## config.mk

```make
export PLATFORM = ihp-sg13g2
export DESIGN_NAME = alu_issue_queue
export DESIGN_NICKNAME = d
export VERILOG_FILES = /design/src/rtl/alu_issue_queue.sv
export SDC_FILE = /design/constraint.sdc
export NUM_CORES = 1
export LEC_CHECK = 0
export ABC_AREA = 1
export BUFFER_PORTS_ARGS = -buffer_cell sg13g2_buf_2
export CORE_ASPECT_RATIO = 0.6
export CORE_MARGIN = 20
export CORE_UTILIZATION = 35
export CTS_BUF_LIST = sg13g2_buf_8
export DETAILED_ROUTE_END_ITERATION = 6
export PLACE_DENSITY = 0.53
export SLEW_MARGIN = 20
export SYNTH_ARGS = -nofsm -noshare
export SYNTH_HDL_FRONTEND = slang
export SYNTH_SLANG_ARGS = --single-unit
```

## constraint.sdc

```tcl
create_clock -name clk -period 2.55 [get_ports clk]
set_input_delay 0.255 -clock clk [delete_from_list [all_inputs] [get_ports clk]]
set_output_delay 0.255 -clock clk [all_outputs]
set_load 0.1 [all_outputs]
```

## src/rtl/alu_issue_queue.sv

```systemverilog
// Issue queue in front of a combinational 32-bit ALU: a DEPTH-entry request FIFO plus a registered result slot.
// Optional ALU_ISSUE_FLAGS_EN adds registered out_zero/out_neg result flags.
module alu_issue_queue #(
    parameter int DEPTH = 4,
    parameter int TAG_W = 4
) (
    input  logic             clk,
    input  logic             rst_n,
    input  logic             in_valid,
    output logic             in_ready,
    input  logic [31:0]      in_a,
    input  logic [31:0]      in_b,
    input  logic [3:0]       in_inst,
    input  logic             in_sel,
    input  logic [TAG_W-1:0] in_tag,
    output logic [31:0]      alu_a,
    output logic [31:0]      alu_b,
    output logic [3:0]       alu_inst,
    output logic             alu_sel,
    input  logic [31:0]      alu_z,
    output logic             out_valid,
    input  logic             out_ready,
`ifdef ALU_ISSUE_FLAGS_EN
    output logic             out_zero,
    output logic             out_neg,
`endif
    output logic [31:0]      out_z,
    output logic [TAG_W-1:0] out_tag
);

    localparam int AW = $clog2(DEPTH);
    localparam int CW = AW + 1;
    localparam logic [CW-1:0] FULL = CW'(DEPTH);

    typedef struct packed {
        logic [31:0]      a;
        logic [31:0]      b;
        logic [3:0]       inst;
        logic             sel;
        logic [TAG_W-1:0] tag;
    } entry_t;

    entry_t          mem_q [DEPTH];
    entry_t          head;
    logic [AW-1:0]   wptr_q, wptr_d;
    logic [AW-1:0]   rptr_q, rptr_d;
    logic [CW-1:0]   count_q, count_d;
    logic            out_valid_q;
    logic [31:0]     out_z_q;
    logic [TAG_W-1:0] out_tag_q;
    logic            not_empty;
    logic            push;
    logic            pop;

    assign not_empty = (count_q != '0);
    // in_ready depends only on the registered count, never on out_ready.
    assign in_ready  = (count_q != FULL);
    assign push      = in_valid & in_ready;
    assign pop       = not_empty & (~out_valid_q | out_ready);
    assign head      = mem_q[rptr_q];

    assign alu_a    = not_empty ? head.a    : '0;
    assign alu_b    = not_empty ? head.b    : '0;
    assign alu_inst = not_empty ? head.inst : '0;
    assign alu_sel  = not_empty ? head.sel  : 1'b0;

    always_comb begin
        wptr_d  = push ? wptr_q + AW'(1) : wptr_q;
        rptr_d  = pop  ? rptr_q + AW'(1) : rptr_q;
        count_d = count_q;
        case ({push, pop})
            2'b10:   count_d = count_q + CW'(1);
            2'b01:   count_d = count_q - CW'(1);
            default: count_d = count_q;
        endcase
    end

    // Storage carries no reset; stale contents are never visible because alu_* are gated by count.
    always_ff @(posedge clk) begin
        if (push) begin
            mem_q[wptr_q] <= '{a: in_a, b: in_b, inst: in_inst, sel: in_sel, tag: in_tag};
        end
    end

    always_ff @(posedge clk or negedge rst_n) begin
        if (!rst_n) begin
            wptr_q      <= '0;
            rptr_q      <= '0;
            count_q     <= '0;
            out_valid_q <= 1'b0;
            out_z_q     <= '0;
            out_tag_q   <= '0;
        end else begin
            wptr_q  <= wptr_d;
            rptr_q  <= rptr_d;
            count_q <= count_d;
            if (pop) begin
                out_valid_q <= 1'b1;
                out_z_q     <= alu_z;
                out_tag_q   <= head.tag;
            end else if (out_ready) begin
                out_valid_q <= 1'b0;
            end
        end
    end

`ifdef ALU_ISSUE_FLAGS_EN
    logic out_zero_q;
    logic out_neg_q;

    always_ff @(posedge clk or negedge rst_n) begin
        if (!rst_n) begin
            out_zero_q <= 1'b0;
            out_neg_q  <= 1'b0;
        end else if (pop) begin
            out_zero_q <= (alu_z == 32'd0);
            out_neg_q  <= alu_z[31];
        end
    end

    assign out_zero = out_zero_q;
    assign out_neg  = out_neg_q;
`endif

    assign out_valid = out_valid_q;
    assign out_z     = out_z_q;
    assign out_tag   = out_tag_q;

endmodule
```

==> summary.md, run 1 <==
| Metric | Value |
|---|---|
| Mean Syn Cell Area | `17.0 um2` |
| Post-synthesis sequential area ratio | `0.562` |
| GR Overflow Total | `0` |
| Die Area | `between 100000 and 150000 um2` |
| Placed Cells | `approximately 2300` |
| Pre-CTS WS | `725 ps` |
| LEAKAGE | `3.14 uW` |
| Clock Latency Late Sink | `310 ps` |
| Final Net Count | `2466` |
| Final Cell Area | `34000 um2` |
| Metal4 wire length | `roughly 490 um` |
| Post-DRT Antenna Nets | `0` |
| Post-synth cell types | `23` |
| Crit path cell chain | `buf_1, buf_1, buf_1, buf_1, nand2b_1, nand3_1, a21oi_1, buf_2` |
| Mapped cell area | `approximately 30000 um2` |
| Pre-Repair DR Iteration Count | `4` |
| Clock Sinks | `336` |
| Post-CTS setup buffer count | `0` |
| Die W | `414 um` |
| Worst-path fanout max | `8` |
| H-tree depth | `3` |
| Gpl congestion | `roughly 0.52` |
| CTS Buffer Depth | `3` |
| Max-fanout violation count | `0` |
| CTS buffer count | `51` |
| CP Capture Type | `output port` |
| Final critical-path required period | `1990 ps` |
| Worst path bufs/invs | `5` |
| First-pass GRT wire length | `just over 90000 um` |
| Peak VDD IR | `~13 mV` |
| Max cap viols | `0` |
| Final non-filler cell total | `2361` |
| # resized after CTS | `0` |
| Die H | `around 260 um` |
| Vias in the first global route | `13603` |
| Setup WS post-layout | `560 ps` |
| Critical path data required time | `2300 ps` |
| Root Buffer | `buf_8` |
| Final Setup Violations | `0` |
| Top delay family on crit path | `buffers and inverters` |
| Gr usage total | `0.0696` |
| I/O Pins | `216` |
| Most common cell on crit path | `buf_1` |
| Initial antenna violation count | `0` |
| Yosys reg bits | `336` |
| Largest net degree at the start of global routing | `9` |
| Post-DP Area | `32700 um2` |
| TAP cells | `0` |
| DRC violations left | `0` |
| Setup TNS Final | `0 ps` |
| DRT iter0 DRCs | `355` |
| Buffers on Ports | `215` |
| Vias per cell | `around 5.3` |
| Relative slew slack | `0.765` |
| Pwr Density | `725 nW/um2` |
| Critical path class | `flip-flop to output port` |
| Wire length per cell | `24.9 um` |
| Slew @ Worst Pin | `between 500 and 600 ps` |
| Peak Freq | `503 MHz` |
| Core Area | `81900 um2` |
| Metal2 wire length | `roughly 30000 um` |
| Synth Instances | `1720` |
| Min-delay worst type | `input pin to async pin` |
| Yosys warns | `1` |
| Tcrit/Tclk final | `0.780` |
| Startpoint Class | `flip-flop` |
| Most used DFF post-synth | `dfrbpq_1` |
| CTS clk-pin slew, worst paths | `30 ps` |
| Slowest cell delay on critical path | `230 ps` |
| Starting Density | `0.358` |
| Metal3 routed WL | `around 28000 um` |
| Post-DP HPWL | `45500 um` |
| Final antenna diode count | `0` |
| Top Metal Used | `Metal5` |
| Status | `finished, final reports clean` |
| Row count | `slightly below 60` |
| Final WL | `58700 um` |
| Layout Skew | `12.6 ps` |
| Fillers | `5141` |
| Post-cts hold buffer count | `0` |
| CTS tree | `built` |
| P&R area growth vs syn | `16.0%` |
| Hold slack | `approximately 140 ps` |
| Total number of vias | `approximately 13000` |
| Slew Limit Fails | `0` |
| Share of layout cells above drive strength 1 | `0.126` |
| Unrepaired setup endpoints after global routing | `false` |
| Final Hold Vio Count | `0` |
| Arrival time worst endpoint | `1730 ps` |
| Slowest cell on crit path | `buf_1` |
==> state kept, by name, indices dropped and copies added (netlist names) <==
register	flops
out_tag	4
count_q	3
out_z	32
mem_q	292
wptr_q	2
rptr_q	2
out_valid	1
==> cell families (layout without fill, tap and decap cells) <==
kind of cell,count (synthesis),in the layout,share of synthesized area
other,1,292,0.000248
flip-flops,336,336,0.562
AO/OA/AOI/OAI,526,526,0.163
AND/OR/NAND/NOR,532,532,0.145
XOR/XNOR,4,4,0.00198
multiplexers,32,32,0.0198
buffers and inverters,289,639,0.108
==> layout by cell type, fill, tap and decap left out <==
cell type | synthesis | routed
nor2b_1 | 2 | 2
nor2_1 | 6 | 6
o21ai_1 | 379 | 379
inv_2 | 1 | 1
buf_1 | 29 | 188
buf_2 | 28 | 230
buf_8 | 55 | 59
nand2_2 | 2 | 2
nand3_1 | 74 | 74
a21oi_1 | 146 | 146
dfrbpq_1 | 336 | 336
nand2b_1 | 138 | 138
mux2_1 | 32 | 32
tiehi | 1 | 292
nand2_1 | 308 | 308
buf_4 | 9 | 3
xnor2_1 | 3 | 3
nor3_1 | 1 | 1
nor2_2 | 1 | 1
a21oi_2 | 1 | 1
inv_1 | 158 | 158
xor2_1 | 1 | 1
==> through the flow <==
step / util / total power (uW)
global route: 0.415 / 26100
CTS: 0.415 / 24900
finish: 0.415 / 24700
global placement: 0.399 / 21800
floorplan: - / 19700
detailed placement: 0.399 / 21900
==> metal layers <==
metal | vias up | global-route usage
Metal1 | 6873 | -
Metal2 | 5577 | 0.159
Metal3 | 80 | 0.123
Metal4 | 2 | 0
Metal5 | - | 0
==> worst reg2reg max path: stages, from the launching register on <==
cell,delay (ps)
dfrbpq_1,230
nor2_2,90
a21oi_2,130
nand3_1,510
buf_4,240
buf_2,110
buf_1,150
o21ai_1,120
==> report_power, final <==
group | internal [uW] | switching [uW] | total, uW
Clock | 1640 | 1360 | 3000
Combinational | 2760 | 7760 | 10500
Sequential | 10400 | 765 | 11100
==> cells in the mapped netlist, types with 28 or more instances <==
| master | instances | area, um2 |
|---|---|---|
| o21ai_1 | 379 | 3440 |
| dfrbpq_1 | 336 | 16500 |
| nand2_1 | 308 | 2240 |
| inv_1 | 158 | 860 |
| a21oi_1 | 146 | 1320 |
| nand2b_1 | 138 | 1250 |
| nand3_1 | 74 | 671 |
| buf_8 | 55 | 1300 |
| mux2_1 | 32 | 581 |
| buf_1 | 29 | 210 |
| buf_2 | 28 | 254 |
==> area by class of cell <==
type | count | area (um2) | share of cell area
sequential | 336 | 16500 | 0.484
multi-input combinational | 1094 | 9680 | 0.285
timing repair buffer | 423 | 3540 | 0.104
tie | 292 | 2120 | 0.0623
clock buffer | 57 | 1340 | 0.0395
inverter | 159 | 867 | 0.0255
==> worst paths after layout <==
check / cells past startpoint / startpoint / endpoint / slack [ps]
worst min register to register: 2 / mem_q[1][20] / mem_q[1][20] / 290
worst max register to register: 7 / count_q[0] / mem_q[0][20] / 840
max in group asynchronous: 3 / rst_n / count_q[1] / 1830
worst min-delay path: 1 / rst_n / out_z[9] / 140
min in group clk: 2 / alu_z[30] / out_z[30] / 140
worst max-delay path: 8 / rptr_q[0] / alu_b[26] / 560
Note: power is estimated with default switching activity, not from simulation.
==> run 2: changes to the inputs <==
Settings changed: PLACE_DENSITY 0.53 to 0.55.
Clock period 2.55 ns to 1.65 ns, I/O delays scaled along.
==> summary.md, run 2 (synthesis results as in run 1) <==
| Metric | Value |
|---|---|
| Slew Limit Fails | `0 (unchanged)` |
| Die W | `414 um (unchanged)` |
| Critical path data required time | `1480 ps (was 2300 ps)` |
| Final Hold Vio Count | `0 (unchanged)` |
| Clock Latency Late Sink | `310 ps (about the same)` |
| Root Buffer | `buf_8 (unchanged)` |
| Final Net Count | `2501 (was 2466)` |
| H-tree depth | `3 (unchanged)` |
| Clock Sinks | `336 (unchanged)` |
| Die Area | `109000 um2 (unchanged)` |
| Peak Freq | `654 MHz` |
| Arrival time worst endpoint | `1360 ps (was 1730 ps)` |
| R2r setup slk | `260 ps (was 840 ps)` |
| Die H | `264 um (unchanged)` |
| CTS buffer count | `51 (unchanged)` |
| Pre-Repair DR Iteration Count | `4 (unchanged)` |
| Initial antenna violation count | `0 (unchanged)` |
| Starting Density | `0.358 (unchanged)` |
| Worst-path fanout max | `8 (unchanged)` |
| Layout Skew | `7.93 ps (was 12.6 ps)` |
| Post-DP Area | `35500 um2 (was 32700 um2)` |
| CTS clk-pin slew, worst paths | `40 ps (was 30 ps)` |
| I/O Pins | `216 (unchanged)` |
| Total number of vias | `12815 (was 12532)` |
| Max cap viols | `0 (unchanged)` |
| Register with the most flip-flops | `mem_q (unchanged)` |
| CTS tree | `built (unchanged)` |
| Final critical-path required period | `1530 ps` |
| First-pass GRT wire length | `91600 um (was 91000 um)` |
| Startpoint Class | `flip-flop (unchanged)` |
| Max-fanout violation count | `0 (unchanged)` |
| Min-delay worst type | `input pin to flip-flop (was input pin to async pin)` |
| Max FFs per register | `292 (unchanged)` |
| CTS Buffer Depth | `3 (unchanged)` |
| Vias per cell | `5.35 (was 5.31)` |
| Final Setup Violations | `0 (unchanged)` |
| GR Overflow Total | `0 (unchanged)` |
| Post-DRT Antenna Nets | `0 (unchanged)` |
| Slew @ Worst Pin | `379 ps (was 589 ps)` |
| Final antenna diode count | `0 (unchanged)` |
| Gpl congestion | `0.532 (was 0.521)` |
| Buffers on Ports | `215 (unchanged)` |
| Row count | `58 (unchanged)` |
| TAP cells | `0 (unchanged)` |
| Largest net degree at the start of global routing | `9 (unchanged)` |
| Relative slew slack | `0.849 (was 0.765)` |
| P&R area growth vs syn | `28.4% (was 16.0%)` |
| Share of layout cells above drive strength 1 | `0.175 (was 0.126)` |
| DRC violations left | `0 (unchanged)` |
| Commonest non-fill, non-tap cell in the layout | `o21ai_1 (unchanged)` |
| Unrepaired setup endpoints after global routing | `true (was false)` |
| Most frequent cells in the layout | `o21ai_1 (379), dfrbpq_1 (335), nand2_1 (308), tiehi (292), buf_2 (194) (was o21ai_1 (379), dfrbpq_1 (336), nand2_1 (308), tiehi (292), buf_2 (230))` |
| Critical path class | `flip-flop to output port (unchanged)` |
| CP Capture Type | `output port (unchanged)` |
| Gr usage total | `0.0701 (was 0.0696)` |
| Vias in the first global route | `13661 (was 13603)` |
| Core Area | `81900 um2 (unchanged)` |
| Final Cell Area | `37600 um2 (was 34000 um2)` |
| Tcrit/Tclk final | `0.927` |
| Status | `finished, final reports clean (unchanged)` |
| Post-DP HPWL | `46500 um (was 45500 um)` |
| Final WL | `59800 um (was 58700 um)` |
| DRT iter0 DRCs | `547 (was 355)` |
| Wire length per cell | `24.9 um (about the same)` |
run 2: changes by cell type in the layout (fill, tap and decap cells not counted), sizes merged:
| cell | change |
|---|---|
| buf | +18 |
| dlygate4sd3 | +17 |
run 2: final timing paths:
check / endpoint / startpoint / depth (start not counted)
max in group asynchronous: count_q[2] / rst_n / 3
hold / removal: out_z[24] / alu_z[24] / 2
setup reg to reg: mem_q[2][43] / count_q[0] / 8
setup / recovery: alu_b[7] / rptr_q[0] / 8
min in group asynchronous: out_z[3] / rst_n / 1
hold reg to reg: mem_q[1][42] / mem_q[1][42] / 2
run 2: routing by layer:
layer	track usage	wire, um
Metal4	0	375
Metal2	0.156	30600
Metal5	0	0
Metal3	0.127	28800
run 2: repair_timing:
item	CTS	global route
endpoints found under the setup margin	69	66
hold buffers	0	17
resized for setup	57	49
endpoints found under the hold margin	0	17
setup buffers	0	0
pin swaps	2	5
run 2: cell type report:
| class | instances | area (um2) |
|---|---|---|
| tie | 292 | 2120 |
| multi-input combinational | 1094 | 10000 |
| sequential | 336 | 16500 |
| inverter | 159 | 876 |
| fill | 4849 | 44200 |
| clock buffer | 57 | 1340 |
| timing repair buffer | 458 | 6800 |
run 2: critical path, stage by stage, from the launching register on:
cell	delay, ps
dfrbpq_2	220
inv_4	80
buf_8	110
buf_8	90
buf_1	130
nand2b_1	70
nand3_1	100
a21oi_2	130
buf_16	120
run 2: per-stage QoR:
step / util / hold slack [ps] / cells / TNS [ps] / setup slack, ps
6_report: 0.460 / 50.4 / 2396 / 0 / 120
5_1_grt: 0.460 / 0.0371 / 2396 / -213 / -35.0
4_1_cts: 0.454 / 0.194 / 2379 / 0 / 0.841
3_5_place_dp: 0.434 / 279 / 2322 / -503 / -65.2
3_3_place_gp: 0.434 / 275 / 2320 / 0 / 180
2_1_floorplan: - / 262 / 2011 / 0 / 229
Power of run 2 is left out: the tool's default activity adds up to more than one toggle a clock period on the data nets, which glitch-free logic cannot reach.
==> run 3: changes to the inputs <==
Settings changed: PLACE_DENSITY 0.55 to 0.53, SLEW_MARGIN 20 to 10.
Clock period 1.65 ns to 1.6 ns, I/O delays scaled along.
==> summary.md, run 3 (synthesis results as in run 1) <==
| Metric | Value |
|---|---|
| Relative slew slack | `0.894 (was 0.849)` |
| Final Hold Vio Count | `0 (unchanged)` |
| Row count | `58 (unchanged)` |
| Peak Freq | `a little under 700 MHz` |
| Final WL | `60400 um (was 59800 um)` |
| Final critical-path required period | `1460 ps` |
| Register with the most flip-flops | `mem_q (unchanged)` |
| Core Area | `81900 um2 (unchanged)` |
| Gr usage total | `0.0709 (was 0.0701)` |
| Clock Sinks | `336 (unchanged)` |
| Top delay family on crit path | `buffers and inverters (unchanged)` |
| Reg2Reg Depth | `8 (unchanged)` |
| Arrival time worst endpoint | `1300 ps (was 1360 ps)` |
| CP Capture Type | `output port (unchanged)` |
| Crit. path cell count | `8 (unchanged)` |
| Vias per cell | `5.30 (was 5.35)` |
| Max FFs per register | `292 (unchanged)` |
| H-tree depth | `3 (unchanged)` |
| Critical path class | `flip-flop to output port (unchanged)` |
| P&R area growth vs syn | `29.2% (was 28.4%)` |
| CTS Buffer Depth | `3 (unchanged)` |
| Wire length per cell | `25.1 um (was 24.9 um)` |
| Register area | `16500 um2 (unchanged)` |
| DRT iter0 DRCs | `457 (was 547)` |
| TAP cells | `0 (unchanged)` |
| Post-DRT Antenna Nets | `0 (unchanged)` |
| Layout Skew | `8.29 ps (was 7.93 ps)` |
| Post-DP HPWL | `46800 um (was 46500 um)` |
| Hold Path Origin | `alu_z[0] (was alu_z[24])` |
| Slew @ Worst Pin | `265 ps (was 379 ps)` |
| Gpl congestion | `0.520 (was 0.532)` |
| Slew Limit Fails | `0 (unchanged)` |
| Unrepaired setup endpoints after global routing | `true (unchanged)` |
| Pre-Repair DR Iteration Count | `4 (unchanged)` |
| Slowest cell on crit path | `dfrbpq_1 (was dfrbpq_2)` |
| Critical path data required time | `1440 ps (was 1480 ps)` |
| Starting Density | `0.358 (unchanged)` |
| Root Buffer | `buf_8 (unchanged)` |
| I/O Pins | `216 (unchanged)` |
| Hold Path Cell Cnt | `2 (unchanged)` |
| Final Cell Area | `37900 um2 (was 37600 um2)` |
| Max-fanout violation count | `0 (unchanged)` |
| GR Util Metal2 | `0.163 (was 0.156)` |
| Metal3 Usage GRT | `0.124 (was 0.127)` |
| Slowest cell delay on critical path | `180 ps (was 220 ps)` |
| Commonest non-fill, non-tap cell in the layout | `o21ai_1 (unchanged)` |
| Crit path cell chain | `inv_2, buf_2, buf_2, buf_2, a21oi_2, o21ai_1, a21oi_2, buf_16 (was inv_4, buf_8, buf_8, buf_1, nand2b_1, nand3_1, a21oi_2, buf_16)` |
| Worst-path fanout max | `8 (unchanged)` |
| CTS clk-pin slew, worst paths | `30 ps (was 40 ps)` |
| GRT Max-Usage Layer | `Metal2 (unchanged)` |
| Final non-filler cell total | `2408 (was 2396)` |
| GR Overflow Total | `0 (unchanged)` |
| Die H | `264 um (unchanged)` |
| Most common cell on crit path | `buf_2 (was buf_8)` |
| Share of layout cells above drive strength 1 | `0.180 (was 0.175)` |
| Post-DP Area | `35600 um2 (was 35500 um2)` |
| Metal4 Use GR | `0.000194 (was 0)` |
| Initial antenna violation count | `0 (unchanged)` |
| Buffers on Ports | `215 (unchanged)` |
| Placed Cells | `2321 (was 2322)` |
| R2r setup slk | `250 ps (was 260 ps)` |
| Vias in the first global route | `13653 (was 13661)` |
| Area of the multi-input gates | `10000 um2 (about the same)` |
| Min-delay worst type | `input pin to flip-flop (unchanged)` |
| Max cap viols | `0 (unchanged)` |
| Fillers | `4910 (was 4849)` |
| Total number of vias | `12758 (was 12815)` |
| Final Setup Violations | `0 (unchanged)` |
| Final Net Count | `2513 (was 2501)` |
| Final antenna diode count | `0 (unchanged)` |
| Worst path bufs/invs | `5 (unchanged)` |
| Setup TNS Final | `0 ps (unchanged)` |
| CTS tree | `built (unchanged)` |
| Largest net degree at the start of global routing | `9 (unchanged)` |
| Tcrit/Tclk final | `0.911` |
| Die W | `414 um (unchanged)` |
| First-pass GRT wire length | `92700 um (was 91600 um)` |
| WHS Endpoint | `out_z[0] (was out_z[24])` |
| Most frequent cells in the layout | `o21ai_1 (379), dfrbpq_1 (335), nand2_1 (308), tiehi (292), buf_2 (198) (was o21ai_1 (379), dfrbpq_1 (335), nand2_1 (308), tiehi (292), buf_2 (194))` |
| R2R Path End | `mem_q[1][56] (was mem_q[2][43])` |
| Clock Latency Late Sink | `310 ps (about the same)` |
| CTS buffer count | `51 (unchanged)` |
| R2R Path Start | `count_q[0] (unchanged)` |
| DRC violations left | `0 (unchanged)` |
| Die Area | `109000 um2 (unchanged)` |
| Hold slack | `61.2 ps (was 50.4 ps)` |
| Status | `finished, final reports clean (unchanged)` |
| Startpoint Class | `flip-flop (unchanged)` |
## run 3: layer usage
| layer | up-vias | wire, um |
|---|---|---|
| Metal1 | 6970 | - |
| Metal2 | 5701 | 31900 |
| Metal3 | 87 | 28000 |
| Metal4 | 0 | 441 |
| Metal5 | - | 0 |
## run 3: repair_timing
action                                  in CTS  in global routing
hold buffers                                28                  1
pin swaps                                    2                 16
endpoints found under the hold margin       28                  1
setup buffers                                0                  1
endpoints found under the setup margin      62                 61
gates resized for setup                     51                 59
## run 3: metrics by stage
step                setup slack, ps  utilization
floorplan                       184            -
global placement                226        0.434
detailed placement              187        0.434
CTS                           -24.0        0.459
global route                  -1.10        0.463
finish                          142        0.463
## run 3: cell type report
class                   count  share of cell area
inverters                 159              0.0230
tie cells                 292              0.0559
multi-input cells        1094               0.265
repair buffers            470               0.186
flip-flops and latches    336               0.435
clock buffers              57              0.0355
## run 3: worst max path at each step
stage,start,end
floorplan,rptr_q[0],alu_a[10]
global placement,rptr_q[0],alu_b[21]
detailed placement,rptr_q[0],alu_b[21]
CTS,rptr_q[0],alu_sel
global route,rptr_q[0],alu_b[21]
finish,rptr_q[1],alu_a[19]
Power of run 3 is left out for the same reason.
